$ cat src/rtl/seven_segment_pkg.sv
// ============================================================================
// Module : seven_segment_pkg
// Brief  : Segment pattern constants, bit order and decode/FSM types shared by
//          the seven-segment display reader.
// Rev    : 1.0
// ============================================================================
`default_nettype none

package seven_segment_pkg;

    localparam int SEG_W     = 7;
    localparam int SEG_A_BIT = 0;
    localparam int SEG_B_BIT = 1;
    localparam int SEG_C_BIT = 2;
    localparam int SEG_D_BIT = 3;
    localparam int SEG_E_BIT = 4;
    localparam int SEG_F_BIT = 5;
    localparam int SEG_G_BIT = 6;

    // Active-high gfedcba patterns for each hex glyph.
    localparam logic [SEG_W-1:0] SEG_0 = 7'h3F;
    localparam logic [SEG_W-1:0] SEG_1 = 7'h06;
    localparam logic [SEG_W-1:0] SEG_2 = 7'h5B;
    localparam logic [SEG_W-1:0] SEG_3 = 7'h4F;
    localparam logic [SEG_W-1:0] SEG_4 = 7'h66;
    localparam logic [SEG_W-1:0] SEG_5 = 7'h6D;
    localparam logic [SEG_W-1:0] SEG_6 = 7'h7D;
    localparam logic [SEG_W-1:0] SEG_7 = 7'h07;
    localparam logic [SEG_W-1:0] SEG_8 = 7'((1 << SEG_A_BIT) | (1 << SEG_B_BIT) |
                                            (1 << SEG_C_BIT) | (1 << SEG_D_BIT) |
                                            (1 << SEG_E_BIT) | (1 << SEG_F_BIT) |
                                            (1 << SEG_G_BIT));
    localparam logic [SEG_W-1:0] SEG_9 = 7'h6F;
    localparam logic [SEG_W-1:0] SEG_A = 7'h77;
    localparam logic [SEG_W-1:0] SEG_B = 7'h7C;
    localparam logic [SEG_W-1:0] SEG_C = 7'h39;
    localparam logic [SEG_W-1:0] SEG_D = 7'h5E;
    localparam logic [SEG_W-1:0] SEG_E = 7'h79;
    localparam logic [SEG_W-1:0] SEG_F = 7'h71;
    localparam logic [SEG_W-1:0] SEG_BLANK = 7'h00;

    typedef struct packed {
        logic [3:0] nibble;
        logic       blank;
        logic       error;
    } decode_t;

    typedef enum logic [0:0] {
        ST_COLLECT = 1'b0,
        ST_PENDING = 1'b1
    } frame_state_e;

endpackage

`default_nettype wire

$ cat src/rtl/seven_segment_pattern_decoder.sv
// ============================================================================
// Module : seven_segment_pattern_decoder
// Brief  : Combinational active-high gfedcba pattern to hex nibble decoder
//          with blank and unrecognised-pattern flags.
// Rev    : 1.0
// ============================================================================
`default_nettype none

module seven_segment_pattern_decoder
    import seven_segment_pkg::*;
(
    input  logic [SEG_W-1:0] pattern,
    output decode_t          result
);

    always_comb begin
        result = '0;
        case (pattern)
            SEG_0:     result.nibble = 4'h0;
            SEG_1:     result.nibble = 4'h1;
            SEG_2:     result.nibble = 4'h2;
            SEG_3:     result.nibble = 4'h3;
            SEG_4:     result.nibble = 4'h4;
            SEG_5:     result.nibble = 4'h5;
            SEG_6:     result.nibble = 4'h6;
            SEG_7:     result.nibble = 4'h7;
            SEG_8:     result.nibble = 4'h8;
            SEG_9:     result.nibble = 4'h9;
            SEG_A:     result.nibble = 4'hA;
            SEG_B:     result.nibble = 4'hB;
            SEG_C:     result.nibble = 4'hC;
            SEG_D:     result.nibble = 4'hD;
            SEG_E:     result.nibble = 4'hE;
            SEG_F:     result.nibble = 4'hF;
            SEG_BLANK: result.blank  = 1'b1;
            default:   result.error  = 1'b1;
        endcase
    end

endmodule

`default_nettype wire

$ cat src/rtl/seven_segment_reader.sv
// ============================================================================
// Module : seven_segment_reader
// Brief  : Recovers hex digits from a multiplexed seven-segment bus, debounces
//          each digit and delivers complete frames on a valid/ready output.
// Macro  : SEVEN_SEGMENT_READER_CHANGE_ONLY_EN - drop frames identical to the
//          last delivered one.
// Rev    : 1.0
// ============================================================================
`default_nettype none

module seven_segment_reader
    import seven_segment_pkg::*;
#(
    parameter int NUM_DIGITS    = 4,
    parameter int STABLE_CYCLES = 4,
    parameter bit COMMON_ANODE  = 1'b1
) (
    input  logic                    i_clk,
    input  logic                    i_rst_n,
    input  logic [SEG_W-1:0]        i_segments,
    input  logic [NUM_DIGITS-1:0]   i_digit_en,
    input  logic                    i_ready,
    output logic                    o_valid,
    output logic [4*NUM_DIGITS-1:0] o_value,
    output logic [NUM_DIGITS-1:0]   o_blank,
    output logic [NUM_DIGITS-1:0]   o_error
);

    localparam int               CNT_W    = 8;
    localparam logic [CNT_W-1:0] C_STABLE = CNT_W'(STABLE_CYCLES);

    logic [SEG_W-1:0]        r_seg;
    logic [SEG_W-1:0]        r_seg_prev;
    logic [NUM_DIGITS-1:0]   r_en;
    logic [NUM_DIGITS-1:0]   r_en_prev;
    logic [CNT_W-1:0]        r_cnt;
    logic [CNT_W-1:0]        w_cnt_next;
    logic                    w_onehot;
    logic                    w_same;
    logic                    w_accept;
    logic [NUM_DIGITS-1:0]   w_accept_mask;
    decode_t                 w_dec;

    logic [NUM_DIGITS-1:0]   r_seen;
    logic                    w_all_seen;
    logic [4*NUM_DIGITS-1:0] r_shadow_value;
    logic [NUM_DIGITS-1:0]   r_shadow_blank;
    logic [NUM_DIGITS-1:0]   r_shadow_error;

    frame_state_e            r_state;
    frame_state_e            w_state_next;
    logic                    w_slot_free;
    logic                    w_load;
    logic                    w_discard;
    logic                    w_dup;

    logic                    r_valid;
    logic [4*NUM_DIGITS-1:0] r_value;
    logic [NUM_DIGITS-1:0]   r_blank;
    logic [NUM_DIGITS-1:0]   r_error;

    // Sample stage plus one-cycle history for the stability comparison.
    always_ff @(posedge i_clk) begin
        if (!i_rst_n) begin
            r_seg      <= '0;
            r_en       <= '0;
            r_seg_prev <= '0;
            r_en_prev  <= '0;
        end else begin
            r_seg      <= COMMON_ANODE ? ~i_segments : i_segments;
            r_en       <= i_digit_en;
            r_seg_prev <= r_seg;
            r_en_prev  <= r_en;
        end
    end

    assign w_onehot = $onehot(r_en);
    assign w_same   = (r_seg == r_seg_prev) && (r_en == r_en_prev);

    always_comb begin
        w_cnt_next = r_cnt;
        if (!w_onehot) begin
            w_cnt_next = '0;
        end else if (!w_same) begin
            w_cnt_next = CNT_W'(1);
        end else if (r_cnt != C_STABLE) begin
            w_cnt_next = r_cnt + CNT_W'(1);
        end
    end

    // Accept only on the transition into saturation so a held digit is written once.
    assign w_accept      = w_onehot && (w_cnt_next == C_STABLE) && (r_cnt != C_STABLE);
    assign w_accept_mask = w_accept ? r_en : '0;

    always_ff @(posedge i_clk) begin
        if (!i_rst_n) begin
            r_cnt <= '0;
        end else begin
            r_cnt <= w_cnt_next;
        end
    end

    seven_segment_pattern_decoder u_decoder (
        .pattern (r_seg),
        .result  (w_dec)
    );

    always_ff @(posedge i_clk) begin
        if (!i_rst_n) begin
            r_shadow_value <= '0;
            r_shadow_blank <= '0;
            r_shadow_error <= '0;
        end else begin
            for (int k = 0; k < NUM_DIGITS; k++) begin
                if (w_accept_mask[k]) begin
                    r_shadow_value[4*k +: 4] <= w_dec.nibble;
                    r_shadow_blank[k]        <= w_dec.blank;
                    r_shadow_error[k]        <= w_dec.error;
                end
            end
        end
    end

    assign w_all_seen  = &r_seen;
    assign w_slot_free = !r_valid || i_ready;

`ifdef SEVEN_SEGMENT_READER_CHANGE_ONLY_EN
    logic [6*NUM_DIGITS-1:0] r_last_frame;
    logic                    r_have_last;

    assign w_dup = r_have_last &&
                   ({r_shadow_value, r_shadow_blank, r_shadow_error} == r_last_frame);

    always_ff @(posedge i_clk) begin
        if (!i_rst_n) begin
            r_last_frame <= '0;
            r_have_last  <= 1'b0;
        end else if (w_load) begin
            r_last_frame <= {r_shadow_value, r_shadow_blank, r_shadow_error};
            r_have_last  <= 1'b1;
        end
    end
`else
    assign w_dup = 1'b0;
`endif

    always_comb begin
        w_state_next = r_state;
        w_load       = 1'b0;
        w_discard    = 1'b0;
        case (r_state)
            ST_COLLECT: begin
                if (w_all_seen) begin
                    if (w_dup) begin
                        w_discard = 1'b1;
                    end else if (w_slot_free) begin
                        w_load = 1'b1;
                    end else begin
                        w_state_next = ST_PENDING;
                    end
                end
            end
            ST_PENDING: begin
                if (w_dup) begin
                    w_discard    = 1'b1;
                    w_state_next = ST_COLLECT;
                end else if (w_slot_free) begin
                    w_load       = 1'b1;
                    w_state_next = ST_COLLECT;
                end
            end
            default: w_state_next = ST_COLLECT;
        endcase
    end

    // A digit accepted in the same cycle a frame is consumed counts toward the next frame.
    always_ff @(posedge i_clk) begin
        if (!i_rst_n) begin
            r_state <= ST_COLLECT;
            r_seen  <= '0;
        end else begin
            r_state <= w_state_next;
            if (w_load || w_discard) begin
                r_seen <= w_accept_mask;
            end else begin
                r_seen <= r_seen | w_accept_mask;
            end
        end
    end

    always_ff @(posedge i_clk) begin
        if (!i_rst_n) begin
            r_valid <= 1'b0;
            r_value <= '0;
            r_blank <= '0;
            r_error <= '0;
        end else if (w_load) begin
            r_valid <= 1'b1;
            r_value <= r_shadow_value;
            r_blank <= r_shadow_blank;
            r_error <= r_shadow_error;
        end else if (r_valid && i_ready) begin
            r_valid <= 1'b0;
        end
    end

    assign o_valid = r_valid;
    assign o_value = r_value;
    assign o_blank = r_blank;
    assign o_error = r_error;

endmodule

`default_nettype wire

$ cat config.mk
export PLATFORM = asap7
export DESIGN_NAME = seven_segment_reader
export DESIGN_NICKNAME = d
export VERILOG_FILES = /design/src/rtl/seven_segment_pkg.sv /design/src/rtl/seven_segment_pattern_decoder.sv /design/src/rtl/seven_segment_reader.sv
export SDC_FILE = /design/constraint.sdc
export NUM_CORES = 1
export LEC_CHECK = 0
export ABC_CLOCK_PERIOD_IN_PS = 470
export BUFFER_PORTS_ARGS = -buffer_cell BUFx3_ASAP7_75t_R
export CAP_MARGIN = 10
export CORE_MARGIN = 1.5
export CORE_UTILIZATION = 50
export CORNER = WC
export CTS_CLUSTER_SIZE = 12
export DETAILED_ROUTE_END_ITERATION = 10
export GPL_TIMING_DRIVEN = 0
export MAX_ROUTING_LAYER = M5
export PLACE_DENSITY = 0.73
export SLEW_MARGIN = 15
export SYNTH_ARGS = -nofsm -noshare
export SYNTH_HDL_FRONTEND = slang
export SYNTH_SLANG_ARGS = --single-unit
$ cat constraint.sdc
# times in ps, capacitances in fF
create_clock -name i_clk -period 470 [get_ports i_clk]
set_clock_uncertainty 20 [all_clocks]
set_input_delay 94 -clock i_clk [delete_from_list [all_inputs] [get_ports i_clk]]
set_output_delay 94 -clock i_clk [all_outputs]
set_load 0.5 [all_outputs]
==> flow_summary.ini <==
[status]
status = finished, violations left
violations = setup timing

[global_routing]
first_global_vias = 3609
grt_pass1_wl_microns = 1580
grt_max_degree = 14
grt_overflow_total = 0
grt_use_total_pct = 8.66

[clocking]
cts_max_level = 3
clkLatencyLatePin_ps = 101
cts.clk_slew.worst_paths_ps = 57
cts_sinks = 84
root_buffer = BUFx2
clock_path_buffers = 2
cts_buffers = 9
cts_tree = built

[worst_setup_path]
worstPathMaxFanout = 7
crit_arrival_ps = 577
rr_endpoint = r_seen[1]
rr_startpoint = r_seg[5]
r2r_slack_ps = -48
critPathMaxStageDelay_ps = 110
worst-path-buf-inv = 1
critPathKind = reg2reg
critPathCaptureType = flip-flop
worstSetupStartpointType = flip-flop
worstPathCellList = BUFx6f -> XOR2x2 -> OR4x1 -> OR3x2 -> OR5x2 -> NOR2x2 -> OA21x2
required_ps = 529
path_delay_family = simple AND/OR/NAND/NOR gates
reg2reg_depth = 7
cp_slowest_cell = OR5x2

[route]
wl_per_cell_microns = 1.59
drc = 0
drt_iter0_drc = 59
avgViaCountPerCell = 6.19
drtAntennaViolNets = 0
num_vias = 3756
first_pass_iters = 4
routed_wl_microns = 965

[worst_hold_path]
worst_hold_path.endpoint = r_en[1]
min_path_cells = 3
min_from = i_digit_en[1]
hold_path.class = in2reg

[synthesis]
synth_comb_area_leader = simple AND/OR/NAND/NOR gates
syn_area_sq_um = 55.7
synth_xor_area_share_pct = 4.32
synth_compound_area_share_pct = 13.8
synth-async-reset-ratio_pct = 0
yosys.area_share.adder_pct = 0
synth-warning-count = 1
syn_area_per_cell_sq_um = 0.127
yosys.area_share.simple_pct = 26.4
syn-num-nets = 454
ys_ff_latch = 84
syn_inst = 440
yosysUniqueCellTypes = 26
synthFlopType = DFFHQNx1
synth.yosys.seq_area_share_pct = 44.0

[placed_design]
port_buffers = 37
dp.cells = 553
place_hpwl_microns = 693
gp_congestion = 0.569
post-place-ws_ps = -80.7
postPlaceCellArea_sq_um = 61.1

[sta]
timing.final.ws_setup_ps = -48.0
slew_viol_final = 0
period_minus_slack_ps = 518
fin_tns_setup_ps = -1168
worst_pin_slew_ps = 91.4
final.period_utilization_pct = 110
rsz0062_at_grt = yes
hold_viol = 0
setup_viol = 28
fmax_mhz = 1930
slew_headroom_pct = 71.5

[floorplan]
die_h_microns = 13.6
coreArea_sq_um = 108
io_pins = 39
num_rows = 38
die_area_sq_um = 184
fp.dieW_microns = 13.6
initial_core_util_pct = 51.6

[finish]
final_cell_area_sq_um = 66.4
layout_commonest_cell = BUFx2
multi_input_area_sq_um = 25.0
final_cell_mix = BUFx2 (89), DFFHQNx1 (84), INVx1 (64)
final_cells = 607
drive_gt1_share_pct = 46.5
fill_cells = 575
diodes = 0
syn2layout_area_growth_pct = 19.1
seqCellArea_sq_um = 24.5
nNetsFinal = 540

[pwr]
peakVddDrop_v = 0.00191
p_per_area_nw_per_um2 = 4520
p_leak_uw = 0.961

[job]
drv_cap = 0
power by group:
group	switching (uW)	total, uW	internal [uW]
clock	54.9	104	49.1
sequential	1.10	168	167
combinational	12.8	27.4	13.9
metal layers:
metal / vias up / wire (microns) / GRT usage, %
M1: 1595 / - / -
M5: 0 / 29 / 2.63
M3: 139 / 480 / 13.4
M7: - / 0 / -
M6: 0 / 0 / -
M4: 25 / 57 / 1.66
M2: 1997 / 397 / 14.6
layout make-up:
| class | instances | area share, % |
|---|---|---|
| well taps | 76 | 3.34 |
| inverters | 64 | 4.22 |
| flip-flops and latches | 84 | 36.9 |
| plain buffers | 49 | 5.95 |
| repair buffers | 75 | 9.21 |
| clock buffers | 15 | 2.53 |
| multi-input cells | 243 | 37.7 |
| clock inverters | 1 | 0.154 |
worst max path at each step:
stage,from,endpoint,cells past startpoint
detailed placement,r_cnt[1],r_seen[1],6
CTS,r_cnt[3],r_seen[1],6
global placement,r_cnt[1],r_seen[3],6
finish,r_seg[5],r_seen[1],7
floorplan,r_cnt[1],r_seen[0],6
global route,r_cnt[0],r_shadow_error[1],7
worst reg2reg max path, stage by stage, from the launching register on:
cell      delay [ps]
DFFHQNx1          91
BUFx6f            33
XOR2x2            38
OR4x1             58
OR3x2             57
OR5x2            110
NOR2x2            44
OA21x2            45
logic make-up (layout without fill, tap and decap cells):
group	count (synthesis)	in the layout
flops	84	84
simple gates	156	156
xor+xnor	15	15
compound gates	72	72
buf+inv	113	204
state kept, by name (all words and copies together) (netlist names):
register / cells
r_en: 4
r_shadow_blank: 4
o_error: 4
r_seg: 7
o_blank: 4
r_en_prev: 4
r_seen: 4
r_seg_prev: 7
r_state: 1
o_value: 16
r_cnt: 8
r_shadow_value: 16
r_shadow_error: 4
o_valid: 1
cell usage after synthesis (5+ instances only):
cell type | n | area [sq um]
AND4x1 | 10 | 1.02
NOR2x1 | 21 | 1.84
OR5x2 | 5 | 0.656
DFFHQNx1 | 84 | 24.5
AO21x1 | 8 | 0.700
XOR2x2 | 15 | 2.41
INVx1 | 64 | 2.80
AND2x2 | 16 | 1.40
OA211x2 | 26 | 3.03
AO21x2 | 24 | 2.45
OR4x1 | 8 | 0.816
NAND2x1 | 33 | 2.89
BUFx2 | 47 | 3.43
AND3x1 | 36 | 3.15
OA21x2 | 9 | 0.919
OR3x1 | 10 | 0.875
per-stage QoR:
stage	utilization, %	total power [uW]	hold slack, ps
5_1_grt	61.4	307	6.35
3_3_place_gp	56.6	198	84.0
2_1_floorplan	-	194	66.8
6_report	61.4	300	18.3
4_1_cts	60.6	299	3.70
3_5_place_dp	56.6	198	87.1
repair_timing:
action,CTS,global route
resized for setup,8,8
setup buffers,12,7
gates cloned,0,0
pin swaps,20,16
endpoints found under the hold margin,11,1
setup endpoints to repair,31,31
hold buffers,18,1
No activity file was read; power rests on OpenSTA's default activity.
